$ cat src/rtl/simple_pkg.sv
// Shared types and encodings for the SIMPLE 16-bit controller:
// state encoding, opcode class constants, branch conditions, flag bit positions.
package simple_pkg;

    // Phase encoding is visible on the phase output, so values are fixed.
    typedef enum logic [2:0] {
        ST_IDLE = 3'd0,
        ST_IF   = 3'd1,
        ST_ID   = 3'd2,
        ST_EX   = 3'd3,
        ST_MEM  = 3'd4,
        ST_WB   = 3'd5,
        ST_HALT = 3'd7
    } state_t;

    // op1 = IR[15:14]
    localparam logic [1:0] OP1_LD  = 2'b00;
    localparam logic [1:0] OP1_ST  = 2'b01;
    localparam logic [1:0] OP1_BR  = 2'b10;
    localparam logic [1:0] OP1_ALU = 2'b11;

    // op2 = IR[13:11], meaningful only in the OP1_BR class
    localparam logic [2:0] OP2_LI  = 3'b000;
    localparam logic [2:0] OP2_B   = 3'b100;
    localparam logic [2:0] OP2_BCC = 3'b111;

    // op3 = IR[7:4], meaningful only in the OP1_ALU class
    localparam logic [3:0] OP3_CMP = 4'b0101;
    localparam logic [3:0] OP3_OUT = 4'b1101;
    localparam logic [3:0] OP3_HLT = 4'b1111;

    // cond = IR[10:8]
    localparam logic [2:0] COND_BE  = 3'b000;
    localparam logic [2:0] COND_BLT = 3'b001;
    localparam logic [2:0] COND_BLE = 3'b010;
    localparam logic [2:0] COND_BNE = 3'b011;

    // flags = {S,Z,C,V}
    localparam int FLAG_S = 3;
    localparam int FLAG_Z = 2;
    localparam int FLAG_C = 1;
    localparam int FLAG_V = 0;

    typedef struct packed {
        logic ld;
        logic st;
        logic alu;
        logic li;
        logic b;
        logic bcc;
        logic cmp;
        logic out;
        logic hlt;
    } iclass_t;

    // Classify an instruction word. The all-zero word is a NOP, so it is
    // carved out of the LD class (which otherwise shares op1=00).
    function automatic iclass_t decode(input logic [15:0] ir);
        iclass_t    c;
        logic [1:0] op1;
        logic [2:0] op2;
        logic [3:0] op3;
        logic       nop;
        op1   = ir[15:14];
        op2   = ir[13:11];
        op3   = ir[7:4];
        nop   = (ir == 16'h0000);
        c     = '0;
        c.ld  = (op1 == OP1_LD) && !nop;
        c.st  = (op1 == OP1_ST);
        c.alu = (op1 == OP1_ALU);
        c.li  = (op1 == OP1_BR) && (op2 == OP2_LI);
        c.b   = (op1 == OP1_BR) && (op2 == OP2_B);
        c.bcc = (op1 == OP1_BR) && (op2 == OP2_BCC);
        c.cmp = c.alu && (op3 == OP3_CMP);
        c.out = c.alu && (op3 == OP3_OUT);
        c.hlt = c.alu && (op3 == OP3_HLT);
        return c;
    endfunction

endpackage

$ cat src/rtl/multicycle_controller_branch_cond.sv
// Conditional-branch resolver: maps the 3-bit condition code and the
// current {S,Z,C,V} flags to a taken bit. Purely combinational.
module branch_cond
    import simple_pkg::*;
(
    input  logic [2:0] cond,
    input  logic [3:0] flags,
    output logic       taken
);

    logic s;
    logic z;
    logic v;
    logic unused_carry;

    assign s = flags[FLAG_S];
    assign z = flags[FLAG_Z];
    assign v = flags[FLAG_V];
    // No condition currently tests carry.
    assign unused_carry = flags[FLAG_C];

    // Evaluate the condition; reserved codes are never taken.
    always_comb begin
        taken = 1'b0;
        case (cond)
            COND_BE:  taken = z;
            COND_BLT: taken = s ^ v;
            COND_BLE: taken = z | (s ^ v);
            COND_BNE: taken = ~z;
            default:  taken = 1'b0;
        endcase
    end

endmodule

$ cat src/rtl/multicycle_controller.sv
// Phase-sequencing controller for the SIMPLE datapath. Steps each
// instruction through IF/ID/EX/(MEM)/WB so every write strobe fires once,
// with run/stop, single-step, halt and a configurable memory wait count.
//
// exec and step are single-cycle pulses sampled on every rising clock edge;
// there is no acknowledge. exec toggles the run latch (except in HALT);
// step is honoured only in IDLE while stopped and without a coincident exec.
module multicycle_controller
    import simple_pkg::*;
#(
    parameter int MEM_LAT = 1,
    parameter int CNT_W   = 4
)
(
    input  logic        clock,
    input  logic        reset,
    input  logic        exec,
    input  logic        step,
    input  logic [15:0] instr,
    input  logic [3:0]  flags,
    output logic        ir_we,
    output logic        pc_we,
    output logic        pc_src,
    output logic        reg_we,
    output logic        mem_we,
    output logic        mem_to_reg,
    output logic        reg_dst,
    output logic        alu_src,
    output logic        flags_we,
    output logic        out_we,
    output logic        running,
    output logic        halted,
    output logic [2:0]  phase
);

    state_t     state;
    state_t     state_nxt;
    logic [CNT_W-1:0] cnt;
    logic [15:0] ir;
    logic       step_armed;
    logic       wait_done;
    logic       step_take;
    logic       bcc_taken;
    logic       level_valid;
    iclass_t    ic;

    assign ic        = decode(ir);
    assign wait_done = (cnt == CNT_W'(MEM_LAT - 1));
    assign step_take = (state == ST_IDLE) && step && !running && !exec;
    assign phase     = state;

    branch_cond u_branch_cond (
        .cond  (ir[10:8]),
        .flags (flags),
        .taken (bcc_taken)
    );

    // State register plus run/halt/step latches and the held instruction.
    always_ff @(posedge clock or negedge reset) begin
        if (!reset) begin
            state      <= ST_IDLE;
            running    <= 1'b0;
            halted     <= 1'b0;
            step_armed <= 1'b0;
            ir         <= 16'h0000;
        end else begin
            state <= state_nxt;
            if (exec && state != ST_HALT)
                running <= ~running;
            if (state == ST_EX && ic.hlt)
                halted <= 1'b1;
            if (step_take)
                step_armed <= 1'b1;
            else if (state == ST_WB)
                step_armed <= 1'b0;
            if (ir_we)
                ir <= instr;
        end
    end

    // Wait counter: counts up while dwelling in IF or MEM, zero on every entry.
    always_ff @(posedge clock or negedge reset) begin
        if (!reset)
            cnt <= '0;
        else if ((state == ST_IF || state == ST_MEM) && state_nxt == state)
            cnt <= cnt + CNT_W'(1);
        else
            cnt <= '0;
    end

    // Next-state logic. A stepped instruction always returns to IDLE even if
    // exec started the run latch meanwhile, so a step is exactly one instruction.
    always_comb begin
        state_nxt = state;
        case (state)
            ST_IDLE: if (running || step_take) state_nxt = ST_IF;
            ST_IF:   if (wait_done) state_nxt = ST_ID;
            ST_ID:   state_nxt = ST_EX;
            ST_EX: begin
                if (ic.hlt)
                    state_nxt = ST_HALT;
                else if (ic.ld || ic.st)
                    state_nxt = ST_MEM;
                else
                    state_nxt = ST_WB;
            end
            ST_MEM:  if (wait_done) state_nxt = ST_WB;
            ST_WB:   state_nxt = (running && !step_armed) ? ST_IF : ST_IDLE;
            ST_HALT: state_nxt = ST_HALT;
            default: state_nxt = ST_IDLE;
        endcase
    end

    // Output decode: one-cycle strobes keyed on state, level selects held
    // from ID through WB so the datapath sees them settled before write-back.
    always_comb begin
        ir_we       = 1'b0;
        pc_we       = 1'b0;
        pc_src      = 1'b0;
        reg_we      = 1'b0;
        mem_we      = 1'b0;
        flags_we    = 1'b0;
        out_we      = 1'b0;
        level_valid = (state == ST_ID) || (state == ST_EX) ||
                      (state == ST_MEM) || (state == ST_WB);
        mem_to_reg  = level_valid && ic.ld;
        reg_dst     = level_valid && !ic.ld;
        alu_src     = level_valid && (ic.ld || ic.st);
        case (state)
            ST_IF:  ir_we  = wait_done;
            ST_MEM: mem_we = wait_done && ic.st;
            ST_WB: begin
                pc_we    = 1'b1;
                pc_src   = ic.b || (ic.bcc && bcc_taken);
                reg_we   = ic.ld || ic.li ||
                           (ic.alu && !ic.cmp && !ic.out && !ic.hlt);
                flags_we = ic.alu && !ic.out && !ic.hlt;
                out_we   = ic.out;
            end
            default: ;
        endcase
    end

endmodule
$ cat config.mk
export PLATFORM = asap7
export DESIGN_NAME = multicycle_controller
export DESIGN_NICKNAME = d
export VERILOG_FILES = /design/src/rtl/simple_pkg.sv /design/src/rtl/multicycle_controller_branch_cond.sv /design/src/rtl/multicycle_controller.sv
export SDC_FILE = /design/constraint.sdc
export NUM_CORES = 1
export LEC_CHECK = 0
export ABC_AREA = 0
export CORE_MARGIN = 1
export CORE_UTILIZATION = 50
export CORNER = BC
export CTS_BUF_LIST = BUFx4_ASAP7_75t_R BUFx8_ASAP7_75t_R
export CTS_CLUSTER_DIAMETER = 50
export CTS_CLUSTER_SIZE = 10
export DETAILED_ROUTE_END_ITERATION = 6
export DONT_BUFFER_PORTS = 1
export PLACE_DENSITY = 0.7
export SLEW_MARGIN = 40
export SYNTH_ARGS = -nofsm -noshare
export SYNTH_HDL_FRONTEND = slang
export SYNTH_SLANG_ARGS = --single-unit
$ cat constraint.sdc
# times in ps, capacitances in fF
create_clock -name clock -period 150 [get_ports clock]
set_input_delay 7.5 -clock clock [delete_from_list [all_inputs] [get_ports clock]]
set_output_delay 7.5 -clock clock [all_outputs]
set_load 0.5 [all_outputs]
$ cat asap7_excerpts/config.mk
# Some lines of asap7/config.mk
# A value set with ?= is a default, which the design's own settings replace.
export DONT_USE_CELLS          = *x1p*_ASAP7* *xp*_ASAP7*
export DONT_USE_CELLS          += SDF* ICG*
export MIN_ROUTING_LAYER       ?= M2
export MIN_CLK_ROUTING_LAYER   ?= M4
export MAX_ROUTING_LAYER       ?= M7
$ cat asap7_excerpts/tech.lef
# Some lines of asap7/lef/asap7_tech_1x_201209.lef
LAYER M1
  TYPE ROUTING ;
  DIRECTION VERTICAL ;
  PITCH 0.036 ;
  WIDTH 0.018 ;
END M1
LAYER M2
  TYPE ROUTING ;
  DIRECTION HORIZONTAL ;
  WIDTH 0.018 ;
  PITCH 0.045 0.036 ;
END M2
LAYER M3
  TYPE ROUTING ;
  DIRECTION VERTICAL ;
  PITCH 0.036 ;
  WIDTH 0.018 ;
END M3
LAYER M4
  TYPE ROUTING ;
  DIRECTION HORIZONTAL ;
  PITCH 0.048 ;
  WIDTH 0.024 ;
END M4
LAYER M5
  TYPE ROUTING ;
  DIRECTION VERTICAL ;
  PITCH 0.048 ;
  WIDTH 0.024 ;
END M5
LAYER M6
  TYPE ROUTING ;
  DIRECTION HORIZONTAL ;
  PITCH 0.064 ;
  WIDTH 0.032 ;
END M6
LAYER M7
  TYPE ROUTING ;
  DIRECTION VERTICAL ;
  PITCH 0.064 ;
  WIDTH 0.032 ;
  TYPE ROUTING ;
  DIRECTION VERTICAL ;
END M7
# Some lines of asap7/lef/asap7sc7p5t_28_R_1x_220121a.lef
SITE asap7sc7p5t
  CLASS CORE ;
  SIZE 0.054 BY 0.270 ;
END asap7sc7p5t
$ cat asap7_excerpts/setRC.tcl
# Some lines of asap7/setRC.tcl
# kohm/um and fF/um, for estimates until the routed wires are extracted.
set_layer_rc -layer M2 -resistance 4.62311E-02 -capacitance 1.84542E-01
set_layer_rc -layer M3 -resistance 3.63251E-02 -capacitance 1.53955E-01
set_layer_rc -layer M4 -resistance 2.03083E-02 -capacitance 1.89434E-01
set_layer_rc -layer M5 -resistance 1.93005E-02 -capacitance 1.71593E-01
set_layer_rc -layer M6 -resistance 1.18619E-02 -capacitance 1.76146E-01
set_layer_rc -layer M7 -resistance 1.25311E-02 -capacitance 1.47030E-01
set_wire_rc -signal -resistance 3.23151E-02 -capacitance 1.73323E-01
set_wire_rc -clock -resistance 5.13971E-02 -capacitance 1.44549E-01
$ cat asap7_excerpts/cells.lib
/* Excerpt of the cell library that the flow read, with its values unchanged. It holds, for a
   selection of cell families, the type with the most instances after synthesis of the first run.
   Some cells of the worst setup path after synthesis of the first run are included. Delay tables
   are given for some arcs of that path, cut to the rows and columns near its slews and loads.
   Further tables are examples, with their first few index points only. Units and nominal
   conditions, the same in each file, are given once. Everything else is left out. */
/* asap7/lib/NLDM/asap7sc7p5t_AO_RVT_FF_nldm_211120.lib.gz */
library (asap7sc7p5t_AO_RVT_FF_nldm_211120) {
  delay_model : table_lookup;
  capacitive_load_unit (1,ff);
  leakage_power_unit : "1pW";
  time_unit : "1ps";
  voltage_unit : "1V";
  nom_temperature : 0;
  nom_voltage : 0.77;
  operating_conditions (PVT_0P77V_0C) {
    process : 1;
    temperature : 0;
    voltage : 0.77;
  }
  cell (AO21x2_ASAP7_75t_R) {
    area : 0.10206;
    leakage_power () {
      value : 117.924;
    }
    pin (Y) {
      direction : output;
      function : "(A1 * A2) + (B)";
    }
    pin (A1) {
      direction : input;
      capacitance : 0.619635;
    }
    pin (A2) {
      direction : input;
      capacitance : 0.635558;
    }
    pin (B) {
      direction : input;
      capacitance : 0.635811;
    }
  }
}
/* asap7/lib/NLDM/asap7sc7p5t_INVBUF_RVT_FF_nldm_220122.lib.gz */
library (asap7sc7p5t_INVBUF_RVT_FF_nldm_211120) {
  lu_table_template (delay_template_7x7_x1) {
    variable_1 : input_net_transition;
    variable_2 : total_output_net_capacitance;
  }
  cell (BUFx6f_ASAP7_75t_R) {
    area : 0.1458;
    pin (Y) {
      direction : output;
      function : "A";
      timing () {
        related_pin : "A";
        timing_sense : positive_unate;
        timing_type : combinational;
        cell_rise (delay_template_7x7_x1) {
          index_1 ("10, 20");
          index_2 ("2.88, 5.76");
          values ( \
            "12.7552, 14.4453", \
            "15.2904, 17.0001" \
          );
        }
      }
    }
    pin (A) {
      direction : input;
      capacitance : 1.33316;
    }
  }
  cell (INVx1_ASAP7_75t_R) {
    area : 0.04374;
    leakage_power () {
      value : 32.6162;
    }
    pin (Y) {
      direction : output;
      function : "!A";
    }
    pin (A) {
      direction : input;
      capacitance : 0.683716;
    }
  }
  cell (INVx8_ASAP7_75t_R) {
    area : 0.1458;
    pin (Y) {
      direction : output;
      function : "!A";
      timing () {
        related_pin : "A";
        timing_sense : negative_unate;
        timing_type : combinational;
        cell_rise (delay_template_7x7_x1) {
          index_1 ("40, 80, 160");
          index_2 ("5.76, 11.52");
          values ( \
            "11.428, 15.3896", \
            "15.2648, 20.6938", \
            "20.8922, 27.9583" \
          );
        }
      }
    }
    pin (A) {
      direction : input;
      capacitance : 5.12139;
    }
  }
}
/* asap7/lib/NLDM/asap7sc7p5t_SIMPLE_RVT_FF_nldm_211120.lib.gz */
library (asap7sc7p5t_SIMPLE_RVT_FF_nldm_250407) {
  lu_table_template (delay_template_7x7) {
    variable_1 : input_net_transition;
    variable_2 : total_output_net_capacitance;
  }
  cell (AND3x1_ASAP7_75t_R) {
    area : 0.08748;
    pin (Y) {
      direction : output;
      function : "(A * B * C)";
      timing () {
        related_pin : "B";
        timing_sense : positive_unate;
        timing_type : combinational;
        cell_rise (delay_template_7x7) {
          index_1 ("5, 10, 20");
          index_2 ("0.72, 1.44");
          values ( \
            "16.7725, 19.377", \
            "17.7186, 20.3156", \
            "19.5793, 22.1907" \
          );
        }
      }
    }
    pin (A) {
      direction : input;
      capacitance : 0.653322;
    }
    pin (B) {
      direction : input;
      capacitance : 0.612447;
    }
    pin (C) {
      direction : input;
      capacitance : 0.645417;
    }
  }
  cell (NOR2x1_ASAP7_75t_R) {
    area : 0.08748;
    cell_leakage_power : 45.8729;
    leakage_power () {
      value : 45.8729;
    }
    pin (Y) {
      direction : output;
      function : "(!A * !B)";
    }
    pin (A) {
      direction : input;
      capacitance : 1.08944;
    }
    pin (B) {
      direction : input;
      capacitance : 1.10419;
    }
  }
}
/* asap7/lib/NLDM/asap7sc7p5t_SEQ_RVT_FF_nldm_220123.lib */
library (asap7sc7p5t_SEQ_RVT_FF_nldm_220123) {
  lu_table_template (delay_template_7x7) {
    variable_1 : input_net_transition;
    variable_2 : total_output_net_capacitance;
  }
  power_lut_template (passive_power_template_7x1) {
    variable_1 : input_transition_time;
  }
  cell (DFFASRHQNx1_ASAP7_75t_R) {
    area : 0.37908;
    leakage_power () {
      value : 190.671;
    }
    pin (QN) {
      direction : output;
      function : "IQN";
      timing () {
        related_pin : "CLK";
        timing_sense : non_unate;
        timing_type : rising_edge;
        cell_fall (delay_template_7x7) {
          index_1 ("5, 10");
          index_2 ("5.76, 11.52");
          values ( \
            "56.3899, 71.9257", \
            "57.9249, 73.4601" \
          );
        }
      }
    }
    pin (CLK) {
      direction : input;
      capacitance : 0.503152;
      internal_power () {
        when : "(!D * !RESETN * !SETN * !QN)";
        rise_power (passive_power_template_7x1) {
          index_1 ("5, 10");
          values ( \
            "0.3345, 0.32966" \
          );
        }
      }
    }
    pin (D) {
      direction : input;
      capacitance : 0.623429;
    }
    pin (RESETN) {
      direction : input;
      capacitance : 0.802909;
    }
    pin (SETN) {
      direction : input;
      capacitance : 1.16446;
    }
    ff (IQN,IQNN) {
      clear : "!SETN";
      clocked_on : "CLK";
      next_state : "!D";
      preset : "!RESETN";
    }
  }
}
# [Yosys cells after proc, flatten, opt, wreduce, memory -nomap -nowiden]
# Cells that the tools add are included.
[classes] addsub=1 eq_ne=19 muxes=18 bitwise_logic=4 n_reduce_logical=48
[ops] cell="$logic_and 1x1->1" n=24
[ops] cell="$pmux 3 s7" n=1
[ops] cell="$logic_not 16->1" n=1
[ops] cell="$eq 3x3->1 const B" n=5
[ops] cell="$eq 3x2->1 const B" n=4
[ops] cell="$mux 1" n=11
[ops] cell="$logic_not 3->1" n=3
[ops] cell="$logic_or 1x1->1" n=9
[ops] cell="$mux 3" n=3
[ops] cell="$eq 4x4->1 const B" n=2
[ops] cell="$logic_not 1->1" n=8
[ops] cell="$eq 3x1->1 const B" n=2
[ops] cell="$add 4x1->4 const B" n=1
[ops] cell="$eq 2x2->1 const B" n=2
[ops] cell="$eq 4x3->1 const B" n=1
[ops] cell="$logic_not 4->1" n=1
[ops] cell="$mux 4" n=1
[ops] cell="$pmux 1 s4" n=1
[ops] cell="$eq 3x3->1" n=1
[ops] cell="$ne 3x3->1 const B" n=1
[ops] cell="$eq 2x1->1 const B" n=1
[ops] cell="$logic_not 2->1" n=1
[ops] cell="$mux 2" n=1
[ops] cell="$not 1->1" n=2
[ops] cell="3 further kinds" n=3
[word_totals] ff_bits=26 in_bits=24 out_inout_bits=15 word_cells=96

# [Depth between registers and ports, before layout]
# Gate-level depths: netlist of the first run.
[logic_depth] depth_word=10 ltp_mapped=8 ltp_nobuf=5

# [By module]
# From an unflattened synthesis of the first run, not the netlist that was laid out.
[unflattened] hier_cells=157 area_unflattened_um2=22.045
[modules_own_cells] module="multicycle_controller" n_inst=1 cells_each=149 area_each_um2=21.126 seq_area_each_um2=9.856
[modules_own_cells] module="branch_cond" n_inst=1 cells_each=8 area_each_um2=0.919 seq_area_each_um2=0.000

# [Worst setup path after synthesis of the first run]
# Ideal clock, no wire load.
[synth_timing] kind="reg2out" startpoint="register state[2] (netlist: phase[2])" endpoint="output pc_src" arrival_time_ps=163.8 required_time_ps=142.5 setup_slack_ps=-21.3 stages_incl_launch_ff=7 n_path_buf=1 cell_sequence="DFFASRHQNx1 INVx8 AND3x1 BUFx6f AND4x1 AND3x1 AO21x2"
[synth_between] elab_chain_len=2
[synth_lines] element="from (decl)" line_no="multicycle_controller.sv:36" rtl="state_t state;"
[synth_lines] element="from (signal assigned)" line_no="multicycle_controller.sv:67" rtl="state <= state_nxt;"
[synth_lines] element="$eq 3x3->1" line_no="multicycle_controller.sv:129" rtl="case (state)"
[synth_lines] element="$mux 1" line_no="multicycle_controller.sv:129"
[synth_lines] element="to (decl)" line_no="multicycle_controller.sv:23" rtl="output logic pc_src,"
# Every way passes these cells.

# [Final worst setup path of the first run]
# Same ends and word-level chain as after synthesis.

# [Use of the excerpt's cells after synthesis of the first run]
[synth_cell_usage] cell_type="DFFASRHQNx1" n=26 area_um2=9.856
[synth_cell_usage] cell_type="NOR2x1" n=20 area_um2=1.750
[synth_cell_usage] cell_type="AO21x2" n=13 area_um2=1.327
[synth_cell_usage] cell_type="INVx1" n=13 area_um2=0.569
[synth_cell_usage] cell_type="AND3x1" n=12 area_um2=1.050
[synth_cell_usage] cell_type="BUFx6f" n=4 area_um2=0.583
[synth_cell_usage] cell_type="INVx8" n=2 area_um2=0.292
[synth_cell_usage] cell_type="other types (24)" n=57 area_um2=6.167
[synth_cell_usage] cell_type="all cells" n=147 area_um2=21.593

# [Worst setup path after synthesis of the first run, arc by arc]
# Ideal clock, no wire load.
[synth_launch] kind="reg2out" launch_clk_at_ps=0.0
[synth_arcs] cell_type="DFFASRHQNx1" pins="CLK -> QN" edge_in_out="rise -> fall" input_transition_ps=0.0 output_load_fF=7.80 arc_delay_ps=60.4
[synth_arcs] cell_type="INVx8" pins="A -> Y" edge_in_out="fall -> rise" input_transition_ps=49.8 output_load_fF=4.59 arc_delay_ps=11.5
[synth_arcs] cell_type="AND3x1" pins="B -> Y" edge_in_out="rise -> rise" input_transition_ps=13.9 output_load_fF=1.33 arc_delay_ps=20.7
[synth_arcs] cell_type="BUFx6f" pins="A -> Y" edge_in_out="rise -> rise" input_transition_ps=12.7 output_load_fF=4.63 arc_delay_ps=14.5
[synth_arcs] cell_type="AND4x1" pins="D -> Y" edge_in_out="rise -> rise" input_transition_ps=8.1 output_load_fF=1.26 arc_delay_ps=24.1
[synth_arcs] cell_type="AND3x1" pins="B -> Y" edge_in_out="rise -> rise" input_transition_ps=13.8 output_load_fF=0.64 arc_delay_ps=18.1
[synth_arcs] cell_type="AO21x2" pins="A2 -> Y" edge_in_out="rise -> rise" input_transition_ps=9.0 output_load_fF=0.50 arc_delay_ps=14.6
[synth_capture] arrival_time_ps=163.8 required_time_ps=142.5 setup_slack_ps=-21.3

==> results.md, run 1 <==
* Status: complete, but fails checks
* Failing checks: negative setup slack
* Post-route minimum period at 198.6 ps
* HPWL after DPL at 324.5 um
* Final wirelength at 497 um
* CORE AREA at 42.34 um^2
* Yosys cell types at 31
* Seq pwr share at 0.280
* CP required at 143 ps
* Rows at 24
* Setup ws final at -48.60 ps
* CTS tree: built
* Hold Crit Class: in2reg
* GP Congestion at 0.5205
* Worst-path clk slew at 21 ps
* Vias per inst at 5.696
* Crit path kind: reg2out
* CTS buffer count at 3
* FMAX at 5.035 GHz
* DRT iter0 DRCs at 46
* Synthesized instance count at 147
* Setup_tns at -1072 ps
* Worst slew pin tran at 85.06 ps
* Mean area per synthesized cell at 0.1469 um^2
* Die H at 8.571 um
* Logic pwr share at 0.628
* Tcrit/Tclk final at 1.324
* H-tree depth at 1
* Clk_skew at 2.755 ps
* Final-report hold violation count at 0
* Seq/Total Area, Yosys at 0.4564
* Placed Area at 26.70 um^2
* Grt total ovfl at 0
* M2 wire length at 166 um
* Flops & latches, synth at 26
* Share of layout cells above drive strength 1 at 0.5620
* Synth async-reset ratio at 1.000
* Register area at 9.856 um^2
* Starting Density at 0.5100
* Worst Setup End Kind: output pin
* Worst setup startpoint: phase[2]
* Power share of the clock group at 0.091
* RSZ-0062 raised after global routing: true
* Max-Cap Viols at 0
* Power per cell area at 51720 mW/mm^2
* DR WL/cell at 1.543 um
* Antenna cells at 0
* Switching portion of total power at 0.3654
* Relative slew slack at 0.7342
* Worst slack, placed at -16.71 ps
* Clock Latency Late Sink at 41 ps
* Largest net degree at the start of global routing at 27
* Clock tree sinks at 26
* Final ANT Viol Nets at 0
* Hold Startpoint: instr[0]
* Mapped Area at 21.59 um^2
* YS warnings at 1
* Area of the multi-input gates at 10.31 um^2
* M3 wire length at 270 um
* Worst r2r src: phase[2]
* Prevailing post-synth register cell: DFFASRHQNx1
* Startpoint class of the critical path: flip-flop
* Critical path peak fanout at 2
* Most common cell after layout, fill and taps aside: BUFx2
* Vias in the first global route at 1830
* Fillers at 211
* Max IR drop VDD at 13.40 mV
* Final #Nets at 299
* Most used cells in the layout excluding fill and tap cells: BUFx2, BUFx3, DFFASRHQNx1, TIEHIx1, NOR2x1
* Routed length on M4 at 42 um
* CP arrival at 191 ps
* I/O pins at 39
* Int Power at 1091 uW
* Total power draw at 1719 uW
* Port bufs at 0
* Max-slew violation count at 0
* Residual DRC at 0
* Final instance area at 33.23 um^2
* TritonRoute pass-1 iters at 4
* Clk buf depth at 2
* Vias at 1834
* Final Util at 0.7848
* Endpoints failing setup at 36
* Overall Global Routing Usage at 0.08636
* Global-route wire length before repair at 826 um
* Leakage at 0.01892 uW
* Psw at 628.0 uW
* Width of the die at 8.571 um
* Die Area at 73.46 um^2
* Area Growth Syn to Fin at 53.88%
* CTS root buffer: BUFx4
## worst paths after layout
check / end / slack, ps / depth (start not counted)
min in group asynchronous: ir[10] / 2 / 3
worst min register to register: halted / 38 / 1
worst min-delay path: ir[0] / 0.8 / 4
worst max-delay path: pc_src / -49 / 6
max in group asynchronous: halted / 132 / 3
worst max register to register: phase[0] / -40 / 9
## per-layer routing
layer / global-route usage / vias up / share of wire
M5: 0.02816 / 0 / 0.034
M2: 0.1622 / 977 / 0.33
M7: 0 / - / 0
M3: 0.2000 / 118 / 0.54
M4: 0.02414 / 21 / 0.085
M6: 0 / 0 / 0
M1: - / 718 / -
## repair_timing
item / CTS / global route
pin swaps: 15 / 7
setup buffers: 8 / 6
gates cloned: 2 / 0
hold endpoints to repair: 44 / 0
setup endpoints to repair: 34 / 36
hold buffers: 56 / 0
resized for setup: 17 / 9
## critical path: stages (launching register included)
cell         delay, ps
DFFASRHQNx1         49
BUFx6f              19
INVx8                5
AND3x4              18
AND4x1              25
AND3x1              18
AO21x2              14
## through the flow
stage | instances | hold slack (ps)
after floorplan | 172 | -9.404
after global placement | 248 | -8.726
after detailed placement | 248 | -8.826
after CTS | 318 | 0.1778
after global routing | 322 | 0.6324
final | 322 | 0.7742
## flip-flops by register name (all words and copies together) (netlist names)
register,flops
phase,3
running,1
step_armed,1
ir,16
halted,1
cnt,4
## cell families after synthesis
logic type	share of synthesized area
AO/OA/AOI/OAI	0.1648
XOR/XNOR	0.03714
buffers and inverters	0.09183
flip-flops	0.4564
other	0.002026
AND/OR/NAND/NOR	0.2478
## area by class of cell
| cell class | count | share of cell area |
|---|---|---|
| Tap cell | 48 | 0.04212 |
| Timing Repair Buffer | 106 | 0.2764 |
| Tie cell | 26 | 0.03423 |
| Multi-Input combinational cell | 97 | 0.3102 |
| Clock buffer | 4 | 0.01448 |
| Inverter | 15 | 0.02589 |
| Sequential cell | 26 | 0.2966 |
## synthesized netlist by cell type (all sizes together), types with 2 or more instances
library cell	count	area share
INV	15	0.040
DFFASRHQN	26	0.46
NAND2	2	0.0081
OA21	3	0.014
OR3	4	0.016
AND2	8	0.035
AOI21	2	0.011
NOR2	20	0.081
XOR2	3	0.022
BUF	8	0.052
OA211	2	0.011
OAI21	4	0.022
AND3	12	0.049
AO21	21	0.094
XNOR2	2	0.015
AND4	5	0.024
OR2	3	0.012
## power by group through the flow
stage | Sequential (uW) | Combinational [uW] | Clock, uW
2_1_floorplan | 507 | 700 | 0
3_3_place_gp | 487 | 875 | 0
3_5_place_dp | 489 | 886 | 0
4_1_cts | 482 | 1040 | 159
5_1_grt | 488 | 1110 | 164
6_report | 482 | 1080 | 157
No activity file was read; power rests on OpenSTA's default activity.
==> run 2: changes to the inputs <==
Settings changed: CORE_ASPECT_RATIO from default to 1.4, SKIP_CTS_REPAIR_TIMING from default to 1.
==> run 2 against run 1 <==
The flow finishes with violations (negative hold slack, negative setup slack). Highest routed layer unchanged. Flip-flop and latch count unchanged. Final cell count decreased by 0.93%. Critical path type unchanged. Final area decreased by 2.4%. Critical endpoint unchanged. Utilization decreased by 0.57 points.
==> results.md, run 2 (same netlist as run 1, synthesis figures left out) <==
* Fillers at 206
* Crit path kind: reg2out
* Residual DRC at 0
* Final hold slack at -1.162 ps
* Clk buf depth at 2
* Final-report hold violation count at 8
* Placed Area at 26.61 um^2
* Max-slew violation count at 0
* Port bufs at 0
* CTS root buffer: BUFx4
* Max FFs per register at 16
* CORE AREA at 41.64 um^2
* Antenna cells at 0
* Crit-path cells: INVx8 > AND3x4 > AND4x1 > AND3x1 > AO21x2
* Clock Latency Late Sink at 41 ps
* Logic pwr share at 0.630
* Vias in the first global route at 1487
* DR WL/cell at 1.476 um
* CP required at 143 ps
* Most used cells in the layout excluding fill and tap cells: BUFx2, BUFx3, DFFASRHQNx1, TIEHIx1
* Vias per inst at 5.508
* Largest net degree at the start of global routing at 27
* Clk_skew at 2.471 ps
* DRT iter0 DRCs at 32
* I/O pins at 39
* Most common cell after layout, fill and taps aside: BUFx2
* Share of layout cells above drive strength 1 at 0.5513
* Crit-path max cell delay at 61 ps
* Die H at 9.776 um
* Final instance area at 32.44 um^2
* HPWL after DPL at 324 um
* Seq pwr share at 0.290
* CTS tree: built
* Psw at 614.9 uW
* Die Area at 73.85 um^2
* Max IR drop VDD at 24.04 mV
* Hold Crit Class: in2async
* Leakage at 0.01795 uW
* TritonRoute pass-1 iters at 2
* FMAX at 4.981 GHz
* Relative slew slack at 0.7235
* Failing checks: negative hold slack, negative setup slack
* Rows at 28
* Bufs and invs on worst path at 1
* Power share of the clock group at 0.081
* Startpoint class of the critical path: flip-flop
* Post-route minimum period at 200.7 ps
* Final ANT Viol Nets at 0
* Switching portion of total power at 0.3752
* Power per cell area at 50520 mW/mm^2
* R2r worst-path depth at 7
* Overall Global Routing Usage at 0.06774
* Global-route wire length before repair at 648 um
* Int Power at 1024 uW
* Area Growth Syn to Fin at 50.24%
* Vias at 1757
* Top reg by flops: ir
* Clock tree sinks at 26
* Status: complete, but fails checks
* Starting Density at 0.5186
* Endpoints failing setup at 34
* Setup ws final at -50.75 ps
* Worst Setup End Kind: output pin
* Family with the most delay on the worst path: simple AND/OR/NAND/NOR gates
* Max-Cap Viols at 0
* Worst path slowest cell: DFFASRHQNx1
* CP arrival at 193 ps
* Width of the die at 7.554 um
* RSZ-0062 raised after global routing: true
* WP depth at 5
* Critical path peak fanout at 3
* Grt total ovfl at 0
* Tcrit/Tclk final at 1.338
* GP Congestion at 0.5350
* Final #Nets at 288
* CTS buffer count at 3
* Final wirelength at 471 um
* Worst-path clk slew at 21 ps
* Worst slew pin tran at 88.49 ps
* H-tree depth at 1
[run 2: cell count changes in the layout (fill, tap and decap cells not counted), sizes merged]
cell  delta
INV      +1
BUF     -12
[run 2: worst reg2reg max path: stages, from the launching register on]
cell         delay (ps)
DFFASRHQNx1          45
BUFx6f               18
BUFx6f               14
AND2x4               13
AND3x4               20
BUFx12f              17
NOR2x1               16
AO21x1               13
[run 2: final cells by class]
class	count	area (um^2)	share of cell area
Tie cell	26	1.137	0.03506
Tap cell	56	1.633	0.05034
Clock inverter	1	0.07290	0.002247
Timing Repair Buffer	95	8.092	0.2494
Multi-Input combinational cell	97	10.47	0.3227
Clock buffer	3	0.3062	0.009438
Sequential cell	26	9.856	0.3038
Inverter	15	0.8748	0.02697
[run 2: final timing paths]
kind | slack, ps | endpoint | start
worst min-delay path | -1 | phase[2] | reset
max in group asynchronous | 128 | ir[13] | reset
worst max register to register | -18 | ir[14] | phase[2]
worst max-delay path | -51 | pc_src | phase[0]
worst min register to register | 39 | halted | halted
min in group clock | 2 | ir[14] | instr[14]
[run 2: per-layer routing]
metal / up-vias / GRT usage / wire, um
M5: 0 / 0.03032 / 16
M3: 102 / 0.1394 / 253
M4: 15 / 0.03431 / 47
M1: 696 / - / -
M6: 0 / 0 / 0
M2: 944 / 0.1271 / 154
M7: - / 0 / 0
[run 2: power groups by stage]
stage	sequential (uW)	clock, uW	combinational (uW)
global route	481	140	1070
finish	474	132	1030
detailed placement	482	0	871
global placement	479	0	860
CTS	474	134	873
floorplan	507	0	700
[run 2: stage by stage]
stage / cells / setup WS (ps) / util / setup TNS (ps) / total power [uW]
floorplan: 172 / -18.41 / - / -306.8 / 1207
global placement: 253 / -15.34 / 0.6390 / -237.1 / 1339
detailed placement: 253 / -16.59 / 0.6390 / -266.9 / 1352
CTS: 257 / -60.59 / 0.6481 / -716.4 / 1481
global route: 319 / -54.71 / 0.7791 / -769.3 / 1693
finish: 319 / -50.75 / 0.7791 / -642.0 / 1639
==> run 3: changes to the inputs <==
Settings changed: ABC_AREA 0 to 1, SLEW_MARGIN 40 to default.
==> run 3 against run 2 <==
The run still ends with negative hold slack, negative setup slack unresolved. Largest power group unchanged. Combinational power rose by 49%. Non-clock buffer count rose by 17. Final cell count rose by 14%. Routed wire length rose by 18%. Global-route usage rose by 0.53 points. Clock skew fell by 0.51 ps. Critical path type unchanged. Sequential share of layout area fell by 3.5 points. Final area rose by 13%. Sequential power rose by 4%.
==> results.md, run 3 <==
* TritonRoute pass-1 iters at 3
* Fillers at 219
* Most common cell after layout, fill and taps aside: BUFx2
* DR WL/cell at 1.526 um
* Flops & latches, synth at 26
* Hold Crit Class: in2async
* Max FFs per register at 16
* CP arrival at 189 ps
* Prevailing post-synth register cell: DFFASRHQNx1
* Antenna cells at 0
* CTS buffer count at 3
* FMAX at 5.100 GHz
* Startpoint class of the critical path: flip-flop
* Max-slew violation count at 0
* Synth area leader: DFFASRHQNx1
* Clk buf depth at 2
* Power per cell area at 58420 mW/mm^2
* Clk_skew at 1.963 ps
* Rows at 30
* Worst slew pin tran at 95.25 ps
* Tcrit/Tclk final at 1.307
* Most common cell in the netlist: DFFASRHQNx1
* Setup_tns at -861.4 ps
* Register area at 9.856 um^2
* Global-route wire length before repair at 743 um
* H-tree depth at 1
* Leakage at 0.02101 uW
* Vias per inst at 5.392
* Overall Global Routing Usage at 0.07308
* Final #Nets at 331
* CORE AREA at 47.24 um^2
* I/O pins at 39
* Critical path peak fanout at 4
* Most used cells in the layout excluding fill and tap cells: BUFx2, BUFx3, DFFASRHQNx1, TIEHIx1
* Residual DRC at 0
* Family with the most delay on the worst path: flip-flops
* Crit-path max cell delay at 52 ps
* Failing checks: negative hold slack, negative setup slack
* DRT iter0 DRCs at 23
* Most frequent cells after synthesis: DFFASRHQNx1, NOR2x1, INVx1, NAND2x1, AO21x1
* Final-report hold violation count at 10
* Worst-path clk slew at 20 ps
* Crit-path cells: BUFx3 > INVx4 > NOR3x2 > BUFx6f > INVx4 > OR4x1 > AOI21x1
* Mean area per synthesized cell at 0.1413 um^2
* Vias at 1968
* Die H at 10.20 um
* Grt total ovfl at 0
* Worst path slowest cell: DFFASRHQNx1
* Status: complete, but fails checks
* Post-route minimum period at 196.1 ps
* Starting Density at 0.5086
* Yosys cell types at 29
* Clock tree sinks at 26
* RSZ-0062 raised after global routing: true
* Setup ws final at -46.07 ps
* Worst slack, placed at -26.34 ps
* Yosys top cell area share at 0.4102
* Width of the die at 7.858 um
* GP Congestion at 0.5274
* CTS root buffer: BUFx4
* Crit path kind: reg2out
* Bufs and invs on worst path at 4
* YS warnings at 1
* Synth async-reset ratio at 1.000
* Die Area at 80.16 um^2
* Vias in the first global route at 1696
* Area contributors post-synth: DFFASRHQNx1, NOR2x1, NAND2x1
* Endpoints failing setup at 33
* CTS tree: built
* Share of layout cells above drive strength 1 at 0.4885
* Largest net degree at the start of global routing at 27
* CP required at 143 ps
* Max-Cap Viols at 0
* Area of the multi-input gates at 12.36 um^2
* Final wirelength at 557 um
* HPWL after DPL at 382.1 um
* Top reg by flops: ir
* Area Growth Syn to Fin at 52.85%
* Final hold slack at -4.425 ps
* CP most frequent cell: INVx4
* Mapped Area at 24.03 um^2
* Max IR drop VDD at 30.97 mV
* Worst Setup End Kind: output pin
* Clock Latency Late Sink at 40 ps
* Final Util at 0.7775
* Synthesized instance count at 170
* Relative slew slack at 0.7023
* Final ANT Viol Nets at 0
* Port bufs at 0
* Seq/Total Area, Yosys at 0.4102
## run 3: changes by cell type after synthesis, sizes merged, moves of 3 or more
cell   previous run  this run
NAND2             2        21
INV              15        22
NOR2             20        26
NOR3              1         7
OR3               4         0
AND3             12         9
AO21             21        18
BUF               8         5
## run 3: tightest hold or removal path, cell delays in order
cell	delay (ps)
BUFx2	10
BUFx2	11
BUFx2	35
## run 3: final cells by class
type | count | area share
tie | 26 | 0.03096
timing repair buffer | 112 | 0.2755
multi-input combinational | 116 | 0.3366
clock buffer | 3 | 0.008337
inverter | 22 | 0.03255
sequential | 26 | 0.2684
tap | 60 | 0.04764
## run 3: stage by stage
| step | instances | area, um^2 | total power (uW) |
|---|---|---|---|
| 5_1_grt | 365 | 36.73 | 2212 |
| 2_1_floorplan | 195 | 25.17 | 1394 |
| 3_3_place_gp | 286 | 29.28 | 1618 |
| 4_1_cts | 289 | 29.58 | 1758 |
| 6_report | 365 | 36.73 | 2145 |
| 3_5_place_dp | 286 | 29.28 | 1638 |
## run 3: path summary, 6_finish.rpt
path | cells after the start | slack, ps | endpoint | start
min | 3 | -4 | cnt[2] | reset
max reg2reg | 9 | -30 | cnt[1] | phase[1]
max in group asynchronous | 3 | 128 | running | reset
max | 7 | -46 | pc_src | phase[1]
min reg2reg | 1 | 37 | halted | halted
min in group clock | 4 | -1 | ir[8] | instr[8]
## run 3: report_power, final
part	internal [uW]	leakage, uW	switching (uW)
logic	832	0.0179	695
clock network	48.7	0.000228	77.2
registers	406	0.00292	85.8
total	1290	0.0210	858
## run 3: logic make-up (layout without fill, tap and decap cells)
logic type / count (synthesis) / after routing / synth area share
simple gates: 77 / 77 / 0.3277
compound gates: 34 / 34 / 0.1426
buf+inv: 27 / 137 / 0.08434
flops: 26 / 26 / 0.4102
xor+xnor: 5 / 5 / 0.03337
other cells: 1 / 26 / 0.001820
## run 3: layer usage
| metal | global-route usage | wire length, um | share of wire | vias up |
|---|---|---|---|---|
| M2 | 0.1261 | 164 | 0.29 | 1051 |
| M6 | 0 | 0 | 0 | 0 |
| M1 | - | - | - | 790 |
| M7 | 0 | 0 | 0 | - |
| M4 | 0.02508 | 46 | 0.083 | 23 |
| M5 | 0.02435 | 22 | 0.039 | 0 |
| M3 | 0.1753 | 324 | 0.58 | 104 |
